### src/rtl/fp_mul_sequencer.sv
// Multi-cycle IEEE-754 single-precision multiplier controller: one shared 9x9 multiplier
// issues six 3-way Karatsuba partial products, then combines, normalises and truncates.
module fp_mul_sequencer #(
    parameter int unsigned BIAS = 127,
    parameter int unsigned LAT  = 9
) (
    input  logic        clk,
    input  logic        rst,
    input  logic        in_valid_i,
    output logic        in_ready_o,
    input  logic [31:0] a_i,
    input  logic [31:0] b_i,
    output logic        out_valid_o,
    input  logic        out_ready_i,
    output logic [31:0] result_o,
    output logic        ovf_o,
    output logic        udf_o,
    output logic        busy_o
);

    // UNPACK + COMBINE + NORM take three of the LAT cycles; the rest are multiplier steps.
    localparam logic [2:0] MulLast = 3'(LAT - 4);

    typedef enum logic [2:0] {
        StIdle,
        StUnpack,
        StMul,
        StCombine,
        StNorm,
        StDone
    } state_e;

    state_e             state_q;
    logic [31:0]        a_q, b_q;
    logic [23:0]        man_a_q, man_b_q;
    logic               sg_q;
    logic signed [9:0]  esum_q;
    logic               nan_q, inf_q, zero_q;
    logic [2:0]         cnt_q;
    logic [17:0]        h0_q, h1_q, h2_q, g0_q, g1_q, g2_q;
    logic [47:0]        prod_q;
    logic [31:0]        result_q;
    logic               ovf_q, udf_q, out_valid_q, in_ready_q, busy_q;

    logic [7:0]         ea, eb;
    logic [22:0]        fa, fb;
    logic               a_nan, b_nan, a_inf, b_inf, a_zero, b_zero;
    logic [9:0]         esum;
    logic [8:0]         op_a, op_b;
    logic [17:0]        mul_out;
    logic [47:0]        t1, t2, t3, p_comb;
    logic signed [9:0]  e_fin;
    logic [22:0]        mant;
    logic [31:0]        norm_res;
    logic               norm_ovf, norm_udf;

    always_comb begin
        ea     = a_q[30:23];
        eb     = b_q[30:23];
        fa     = a_q[22:0];
        fb     = b_q[22:0];
        a_nan  = (ea == 8'hFF) && (fa != 23'h0);
        b_nan  = (eb == 8'hFF) && (fb != 23'h0);
        a_inf  = (ea == 8'hFF) && (fa == 23'h0);
        b_inf  = (eb == 8'hFF) && (fb == 23'h0);
        // Denormals are flushed, so they classify as zero.
        a_zero = (ea == 8'h00);
        b_zero = (eb == 8'h00);
        esum   = {2'b00, ea} + {2'b00, eb} - 10'(BIAS);
    end

    always_comb begin
        op_a = 9'h0;
        op_b = 9'h0;
        case (cnt_q)
            3'd0: begin op_a = {1'b0, man_a_q[7:0]};   op_b = {1'b0, man_b_q[7:0]};   end
            3'd1: begin op_a = {1'b0, man_a_q[15:8]};  op_b = {1'b0, man_b_q[15:8]};  end
            3'd2: begin op_a = {1'b0, man_a_q[23:16]}; op_b = {1'b0, man_b_q[23:16]}; end
            3'd3: begin
                op_a = {1'b0, man_a_q[7:0]} + {1'b0, man_a_q[15:8]};
                op_b = {1'b0, man_b_q[7:0]} + {1'b0, man_b_q[15:8]};
            end
            3'd4: begin
                op_a = {1'b0, man_a_q[7:0]} + {1'b0, man_a_q[23:16]};
                op_b = {1'b0, man_b_q[7:0]} + {1'b0, man_b_q[23:16]};
            end
            3'd5: begin
                op_a = {1'b0, man_a_q[15:8]} + {1'b0, man_a_q[23:16]};
                op_b = {1'b0, man_b_q[15:8]} + {1'b0, man_b_q[23:16]};
            end
            default: begin op_a = 9'h0; op_b = 9'h0; end
        endcase
        mul_out = op_a * op_b;
    end

    // Subtraction order keeps every intermediate non-negative.
    always_comb begin
        t3     = 48'(g2_q) - 48'(h1_q) - 48'(h2_q);
        t2     = 48'(g1_q) + 48'(h1_q) - 48'(h0_q) - 48'(h2_q);
        t1     = 48'(g0_q) - 48'(h0_q) - 48'(h1_q);
        p_comb = (48'(h2_q) << 32) + (t3 << 24) + (t2 << 16) + (t1 << 8) + 48'(h0_q);
    end

    always_comb begin
        e_fin    = prod_q[47] ? esum_q + 10'sd1 : esum_q;
        mant     = prod_q[47] ? prod_q[46:24] : prod_q[45:23];
        norm_ovf = 1'b0;
        norm_udf = 1'b0;
        if (nan_q) begin
            norm_res = 32'h7FC0_0000;
        end else if (inf_q) begin
            norm_res = {sg_q, 8'hFF, 23'h0};
        end else if (zero_q) begin
            norm_res = {sg_q, 31'h0};
        end else if (e_fin >= 10'sd255) begin
            norm_res = {sg_q, 8'hFF, 23'h0};
            norm_ovf = 1'b1;
        end else if (e_fin <= 10'sd0) begin
            norm_res = {sg_q, 31'h0};
            norm_udf = 1'b1;
        end else begin
            norm_res = {sg_q, e_fin[7:0], mant};
        end
    end

    always_ff @(posedge clk or posedge rst) begin
        if (rst) begin
            state_q     <= StIdle;
            a_q         <= 32'h0;
            b_q         <= 32'h0;
            man_a_q     <= 24'h0;
            man_b_q     <= 24'h0;
            sg_q        <= 1'b0;
            esum_q      <= 10'sd0;
            nan_q       <= 1'b0;
            inf_q       <= 1'b0;
            zero_q      <= 1'b0;
            cnt_q       <= 3'd0;
            h0_q        <= 18'h0;
            h1_q        <= 18'h0;
            h2_q        <= 18'h0;
            g0_q        <= 18'h0;
            g1_q        <= 18'h0;
            g2_q        <= 18'h0;
            prod_q      <= 48'h0;
            result_q    <= 32'h0;
            ovf_q       <= 1'b0;
            udf_q       <= 1'b0;
            out_valid_q <= 1'b0;
            in_ready_q  <= 1'b1;
            busy_q      <= 1'b0;
        end else begin
            unique case (state_q)
                StIdle: begin
                    if (in_valid_i && in_ready_q) begin
                        a_q        <= a_i;
                        b_q        <= b_i;
                        in_ready_q <= 1'b0;
                        busy_q     <= 1'b1;
                        state_q    <= StUnpack;
                    end
                end
                StUnpack: begin
                    man_a_q <= {ea != 8'h00, fa};
                    man_b_q <= {eb != 8'h00, fb};
                    sg_q    <= a_q[31] ^ b_q[31];
                    esum_q  <= esum;
                    nan_q   <= a_nan || b_nan || (a_inf && b_zero) || (b_inf && a_zero);
                    inf_q   <= a_inf || b_inf;
                    zero_q  <= a_zero || b_zero;
                    cnt_q   <= 3'd0;
                    state_q <= StMul;
                end
                StMul: begin
                    case (cnt_q)
                        3'd0:    h0_q <= mul_out;
                        3'd1:    h1_q <= mul_out;
                        3'd2:    h2_q <= mul_out;
                        3'd3:    g0_q <= mul_out;
                        3'd4:    g1_q <= mul_out;
                        default: g2_q <= mul_out;
                    endcase
                    if (cnt_q == MulLast) begin
                        state_q <= StCombine;
                    end else begin
                        cnt_q <= cnt_q + 3'd1;
                    end
                end
                StCombine: begin
                    prod_q  <= p_comb;
                    state_q <= StNorm;
                end
                StNorm: begin
                    result_q    <= norm_res;
                    ovf_q       <= norm_ovf;
                    udf_q       <= norm_udf;
                    out_valid_q <= 1'b1;
                    state_q     <= StDone;
                end
                StDone: begin
                    if (out_ready_i) begin
                        out_valid_q <= 1'b0;
                        in_ready_q  <= 1'b1;
                        busy_q      <= 1'b0;
                        state_q     <= StIdle;
                    end
                end
                default: state_q <= StIdle;
            endcase
        end
    end

    assign in_ready_o  = in_ready_q;
    assign out_valid_o = out_valid_q;
    assign result_o    = result_q;
    assign ovf_o       = ovf_q;
    assign udf_o       = udf_q;
    assign busy_o      = busy_q;

endmodule

### config.mk
export PLATFORM = ihp-sg13g2
export DESIGN_NAME = fp_mul_sequencer
export DESIGN_NICKNAME = d
export VERILOG_FILES = /design/src/rtl/fp_mul_sequencer.sv
export SDC_FILE = /design/constraint.sdc
export NUM_CORES = 1
export LEC_CHECK = 0
export BUFFER_PORTS_ARGS = -buffer_cell sg13g2_buf_2
export CAP_MARGIN = 20
export CORE_MARGIN = 30
export CORE_UTILIZATION = 55
export CTS_BUF_LIST = sg13g2_buf_8 sg13g2_buf_16
export DETAILED_ROUTE_END_ITERATION = 12
export PLACE_DENSITY_LB_ADDON = 0.1
export SYNTH_ARGS = -nofsm -noshare
export SYNTH_HDL_FRONTEND = slang
export SYNTH_SLANG_ARGS = --single-unit
### constraint.sdc
create_clock -name clk -period 18 [get_ports clk]
set_clock_uncertainty 0.15 [all_clocks]
set_input_delay 0.9 -clock clk [delete_from_list [all_inputs] [get_ports clk]]
set_output_delay 0.9 -clock clk [all_outputs]
set_load 0.01 [all_outputs]
==> results of run 1 <==
==> final cells by class <==
type	count	area share, %
Sequential cell	302	26.4
Inverter	140	1.36
Timing Repair Buffer	357	4.97
Clock inverter	1	0.0130
Multi-Input combinational cell	3377	63.3
Clock buffer	49	3.97
==> registers in the layout, indices dropped and copies added (netlist names), 3 cells and up <==
| name | flops |
|---|---|
| h1_q | 18 |
| cnt_q | 3 |
| h0_q | 18 |
| a_q | 32 |
| man_b_q | 24 |
| man_a_q | 24 |
| b_q | 32 |
| esum_q | 10 |
| state_q | 3 |
| h2_q | 18 |
| result_o | 32 |
| prod_q | 25 |
| g0_q | 18 |
| g2_q | 18 |
| g1_q | 18 |
==> cells in the mapped netlist (all sizes together) (100+ instances only) <==
master / n / share of area, %
nor2b: 100 / 1.6
nand3: 111 / 1.8
nand2b: 109 / 1.8
mux2: 203 / 6.6
a21o: 126 / 2.9
buf: 567 / 8.5
nor2: 330 / 4.3
xnor2: 371 / 9.7
a21oi: 323 / 5.3
inv: 140 / 1.4
dfrbpq: 302 / 27
nand2: 502 / 6.6
nor3: 137 / 2.3
o21ai: 425 / 6.9
==> placed cells by master (no fill, tap or decap), types with 14 or more instances in the layout <==
cell,netlist,layout
xnor2_1,371,371
buf_16,2,49
buf_2,71,104
a21o_1,124,124
nor4_1,68,68
nand3_1,111,111
nand2b_1,109,109
or2_1,69,69
nand2_1,499,499
a21oi_1,316,316
nand4_1,57,57
inv_1,140,140
mux2_1,201,201
or4_1,14,14
buf_1,454,253
a221oi_1,86,86
nor3_1,134,134
and3_1,41,41
nor2_1,327,327
a22oi_1,70,70
or3_1,24,24
o21ai_1,425,425
nor2b_1,100,100
xor2_1,91,91
dfrbpq_1,302,302
and2_1,79,79
nand3b_1,25,25
==> critical path: cells and delay by family (launching register included) <==
kind / cells / cell delay (ns)
flip-flops: 1 / 0.30
AND/OR/NAND/NOR: 10 / 1.94
XOR/XNOR: 1 / 0.19
multiplexers: 1 / 0.18
AO/OA/AOI/OAI: 13 / 2.40
buffers and inverters: 4 / 0.76
==> logic make-up (layout without fill, tap and decap cells) <==
| group | Yosys count | in the layout | share of synthesized area, % |
|---|---|---|---|
| flip-flops | 302 | 302 | 26.6 |
| buffers and inverters | 707 | 547 | 9.88 |
| AO/OA/AOI/OAI | 1030 | 1030 | 18.7 |
| multiplexers | 203 | 203 | 6.62 |
| XOR/XNOR | 462 | 462 | 12.0 |
| AND/OR/NAND/NOR | 1682 | 1682 | 26.2 |
==> worst paths after layout <==
kind	from	to	slack, ns	depth (start not counted)
max	h0_q[4]$_DFFE_PP0P_	prod_q[47]$_DFFE_PP0P_	11.97	29
min	result_o[30]$_DFFE_PP0P_	result_o[30]$_DFFE_PP0P_	0.13	2
max reg2reg	h0_q[4]$_DFFE_PP0P_	prod_q[47]$_DFFE_PP0P_	11.97	29
min reg2reg	result_o[30]$_DFFE_PP0P_	result_o[30]$_DFFE_PP0P_	0.13	2
max in group asynchronous	rst	g0_q[3]$_DFFE_PP0P_	15.05	10
min in group asynchronous	rst	b_q[31]$_DFFE_PP0P_	0.74	2
==> stage by stage <==
| step | cell area, um2 | util, % |
|---|---|---|
| 6_report | 56000 | 55.5 |
| 5_1_grt | 56000 | 55.5 |
| 4_1_cts | 56000 | 55.5 |
| 3_5_place_dp | 53700 | 53.3 |
| 3_3_place_gp | 53700 | 53.3 |
| 2_1_floorplan | 55700 | - |
==> routing by layer <==
layer / track usage, % / up-vias
Metal5: 0 / -
Metal3: 16.3 / 790
Metal2: 26.0 / 13100
Metal1: - / 14700
Metal4: 0.259 / 14
==> key figures, run 1 <==
Status
  – Status: finished, final reports clean

Placement
  – DP Worst Slack: 12.07 ns
  – RD Place Congestion: 0.508
  – Placed cells: 4,176
  – IO buf count: 104
  – HPWL after DPL: 96,100 um

Worst hold path
  – Hold WC Path Type: reg2reg

Die
  – Tap cell count: 0
  – Die W: 378 um
  – Num rows: 84
  – Initial core utilization: 55.2%
  – I/O pins: 105
  – Die Y-Extent: 378 um
  – Core area: 101,000 um2
  – Full die area: 143,000 um2

Clock network
  – Setup repair bufs after CTS: 0
  – PostCTS Resize Cnt: 0
  – Max clock buf depth: 3
  – CTS H-tree depth: 3
  – Root Driver: buf_16
  – Clk sinks: 302
  – Clock tree from TritonCTS: built
  – Cts hold-fix bufs: 0
  – Num CTS Buffers: 47
  – Worst skew pair latency: 0.28 ns
  – CTS clk-pin slew, worst paths: 0.03 ns

Critical path
  – CP Capture Type: flop
  – Slowest stage cell on the critical path: nor3_1
  – CP Max Fanout: 8
  – Largest stage delay, worst path: 0.42 ns
  – Critical path's most frequent cell: a221oi_1
  – Worst path arrival time: 6.03 ns
  – Worst path required time: 18.01 ns
  – Critical Path Source Type: flop
  – Kind of critical path: reg2reg

Yosys
  – Cell count after synthesis: 4,386
  – Post-Syn Nets: 4,454
  – Mapped cell area: 55,700 um2
  – Total number of yosys warnings: 1
  – Post-synthesis register bit count: 302
  – Most used DFF post-synth: dfrbpq_1
  – Sequential fraction of the synthesis area: 26.6%
  – Mean area per synthesized cell: 12.7 um2
  – Post-synth cell types: 37

Timing
  – Final period util: 33.5%
  – Final setup violation count: 0
  – Unrepaired setup endpoints after global routing: false
  – Final critical-path setup slack: 11.97 ns
  – Worst-margin pin slew: 1.12 ns
  – Fmax: 166 MHz
  – Fin Setup TNS: 0 ns
  – Slew HR: 55.5%
  – Fin. Hold Viols: 0
  – Worst Hold Slack: 0.131 ns
  – Final max-slew violation count: 0
  – Max-fanout violation count: 0
  – Crit path time final: 6.03 ns

Drt
  – WL Metal3: 50,400 um
  – Routed wl Metal4: 5240 um
  – Routed Wire Length: 118,000 um
  – Wire per inst: 27.8 um
  – DR vias: 28,500
  – Drt first pass iters: 5
  – Top Layer Used: Metal5
  – DRC: 0
  – ANT nets after route: 0
  – DRT iter0 DRCs: 1,647
  – Metal2 WL: 61,900 um
  – Vias per cell: 6.75

Global route
  – First-pass GRT wire length: 180,000 um
  – Congestion Overflow GR: 0
  – Largest net degree at the start of global routing: 9
  – Initial antenna violation count: 0
  – GRT Overall Usage: 10.4%
  – Number of global-route vias before repair: 27,200

Job
  – Max Cap Viol: 0

Final layout
  – Post-Layout Cell Count: 4,226
  – Fillers: 5,874
  – Diode count: 0
  – Share of cells above drive strength 1: 4.31%
  – Register Area: 14,800 um2
  – Area of the multi-input gates: 35,400 um2
  – P&R area growth vs syn: 0.489%
  – Final net count: 4,293
Power of run 1 is left out: the tool's default activity adds up to more than one toggle a clock period on the data nets, which glitch-free logic cannot reach.
==> inputs of run 2 (changes only) <==
clock period = 5 ns   (was 18 ns; I/O delays follow)
==> run 2 against run 1 <==
Flip-flop and latch count did not move. Global-route usage increased by 0.34 points. Design area grew 7.0%. First-iteration DRC count increased by 14%. Maximum frequency is 22% higher. Core utilization increased by 3.9 points. Critical path depth rose by 12. Die area stayed put. Largest cell class unchanged.
==> key figures, run 2 (synthesis gave the netlist of run 1 again) <==
Timing
  – Final max-slew violation count: 0 (unchanged)
  – Max-fanout violation count: 0 (unchanged)
  – Crit path time final: 4.95 ns (-1.08 ns)
  – Fmax: 202 MHz (+22%)
  – Fin. Hold Viols: 0 (unchanged)
  – Final critical-path setup slack: 0.0501 ns (-11.92 ns)
  – Final setup violation count: 0 (unchanged)
  – Unrepaired setup endpoints after global routing: true
  – Worst-margin pin slew: 1.18 ns (+0.0609 ns)
  – Final period util: 99.0% (+66 points)
  – Slew HR: 53.0% (-2.4 points)

Drt
  – DRT iter0 DRCs: 1,873 (+14%)
  – DR vias: 30,200 (+5.8%)
  – Routed Wire Length: 123,000 um (+4.9%)
  – ANT nets after route: 0 (unchanged)
  – DRC: 0 (unchanged)
  – Wire per inst: 26.8 um (-3.5%)
  – Vias per cell: 6.57 (-2.8%)
  – Drt first pass iters: 5 (unchanged)

Final layout
  – P&R area growth vs syn: 7.51%
  – Commonest non-fill, non-tap cell in the layout: nand2_1
  – Post-Layout Cell Count: 4,597 (+8.8%)
  – Register Area: 14,800 um2 (+0.14%)
  – Final net count: 4,663 (+8.6%)
  – Most frequent cells in the layout: nand2_1 (490), buf_1 (475), o21ai_1 (425)
  – Share of cells above drive strength 1: 7.22% (+2.9 points)
  – Diode count: 0 (unchanged)
  – Area of the multi-input gates: 35,700 um2 (+0.85%)
  – Fillers: 5,723 (-2.6%)

Global route
  – Number of global-route vias before repair: 28,500 (+4.7%)
  – Largest net degree at the start of global routing: 9 (unchanged)
  – Congestion Overflow GR: 0 (unchanged)
  – First-pass GRT wire length: 186,000 um (+2.9%)
  – Initial antenna violation count: 0 (unchanged)
  – GRT Overall Usage: 10.7% (+0.34 points)

Die
  – Initial core utilization: 55.2% (unchanged)
  – I/O pins: 105 (unchanged)
  – Num rows: 84 (unchanged)
  – Die W: 378 um (unchanged)
  – Tap cell count: 0 (unchanged)
  – Full die area: 143,000 um2 (unchanged)
  – Die Y-Extent: 378 um (unchanged)
  – Core area: 101,000 um2 (unchanged)

Placement
  – HPWL after DPL: 98,500 um (+2.4%)
  – IO buf count: 104 (unchanged)
  – RD Place Congestion: 0.525 (+3.4%)
  – DP Worst Slack: -0.311 ns (-12.38 ns)
  – Placed cells: 4,327 (+3.6%)

Critical path
  – RR Endpoint: h0_q[9]$_DFFE_PP0P_
  – Slowest stage cell on the critical path: a221oi_1
  – Worst path arrival time: 4.95 ns (-1.08 ns)
  – Worst path required time: 5.00 ns (-13.01 ns)
  – Critical Path Source Type: flop
  – Worst R2R Setup Slack: 0.05 ns (-11.92 ns)
  – CP Capture Type: flop
  – Kind of critical path: reg2reg
  – Worst reg2reg path startpoint: cnt_q[1]$_DFFE_PP0P_
  – CP Max Fanout: 7 (-1)
  – Worst reg-to-reg path cell count: 41 (+41%)
  – Largest stage delay, worst path: 0.20 ns (-0.22 ns)
  – Critical path's most frequent cell: buf_1

Clock network
  – CTS H-tree depth: 3 (unchanged)
  – Num CTS Buffers: 47 (unchanged)
  – Worst skew pair latency: 0.29 ns (about the same)
  – Clock tree from TritonCTS: built
  – CTS clk-pin slew, worst paths: 0.03 ns (about the same)
  – Clk sinks: 302 (unchanged)
  – Root Driver: buf_16
  – Max clock buf depth: 3 (unchanged)

Job
  – Max Cap Viol: 0 (unchanged)

Status
  – Status: finished, final reports clean

Worst hold path
  – Hold path start: out_ready_i
  – Hold WC Path Type: in2reg
  – Hold EP: state_q[0]$_DFFE_PP0P_
  – Hold path cells: 4 (+2)
-- run 2: final cells by class --
| cell class | instances | share of cell area, % |
|---|---|---|
| Clock buffer | 49 | 3.71 |
| Clock inverter | 2 | 0.0182 |
| Inverter | 140 | 1.28 |
| Multi-Input combinational cell | 3377 | 59.6 |
| Sequential cell | 302 | 24.7 |
| Timing Repair Buffer | 727 | 10.6 |
-- run 2: worst max path at each step --
stage	endpoint	slack (ns)	cells past startpoint	startpoint
global placement	prod_q[47]$_DFFE_PP0P_	-0.25	29	h1_q[2]$_DFFE_PP0P_
CTS	prod_q[44]$_DFFE_PP0P_	0.006	33	h0_q[5]$_DFFE_PP0P_
finish	h0_q[9]$_DFFE_PP0P_	0.05	41	cnt_q[1]$_DFFE_PP0P_
global route	h0_q[9]$_DFFE_PP0P_	-0.36	40	cnt_q[1]$_DFFE_PP0P_
floorplan	prod_q[47]$_DFFE_PP0P_	0.18	36	h1_q[1]$_DFFE_PP0P_
detailed placement	prod_q[47]$_DFFE_PP0P_	-0.31	29	h1_q[2]$_DFFE_PP0P_
-- run 2: timing repair --
item / CTS / global route
setup buffers: 27 / 129
endpoints found under the hold margin: 65 / 0
gates resized for setup: 12 / 95
pin swaps: 30 / 125
setup endpoints to repair: 18 / 48
hold buffers: 65 / 0
-- run 2: per-stage QoR --
stage / instance area, um2 / utilization (%) / TNS, ns / hold WS (ns)
2_1_floorplan: 55700 / - / 0 / 0.110
3_3_place_gp: 54900 / 54.4 / -1.09 / 0.122
3_5_place_dp: 54900 / 54.4 / -1.99 / 0.127
4_1_cts: 58500 / 57.9 / 0 / 0.0293
5_1_grt: 59900 / 59.3 / -8.71 / 0.0494
6_report: 59900 / 59.3 / 0 / 0.0806
-- run 2: worst max-delay path, delay by kind of cell, from the launching register on --
kind / cells / cell delay [ns]
AOI/OAI and AO/OA: 7 / 0.83
buffers and inverters: 20 / 1.90
xor gates and xnor gates: 7 / 0.94
DFF: 1 / 0.18
muxes: 1 / 0.18
and+or+nand+nor: 6 / 0.63
-- run 2: routing by layer --
layer   wire length, um  GRT usage [%]  vias up
Metal5               14              0        -
Metal3            52300           16.8      848
Metal4             6780          0.418        4
Metal1                -              -    15400
Metal2            64300           26.8    13900
Power of run 2 is left out for the same reason.
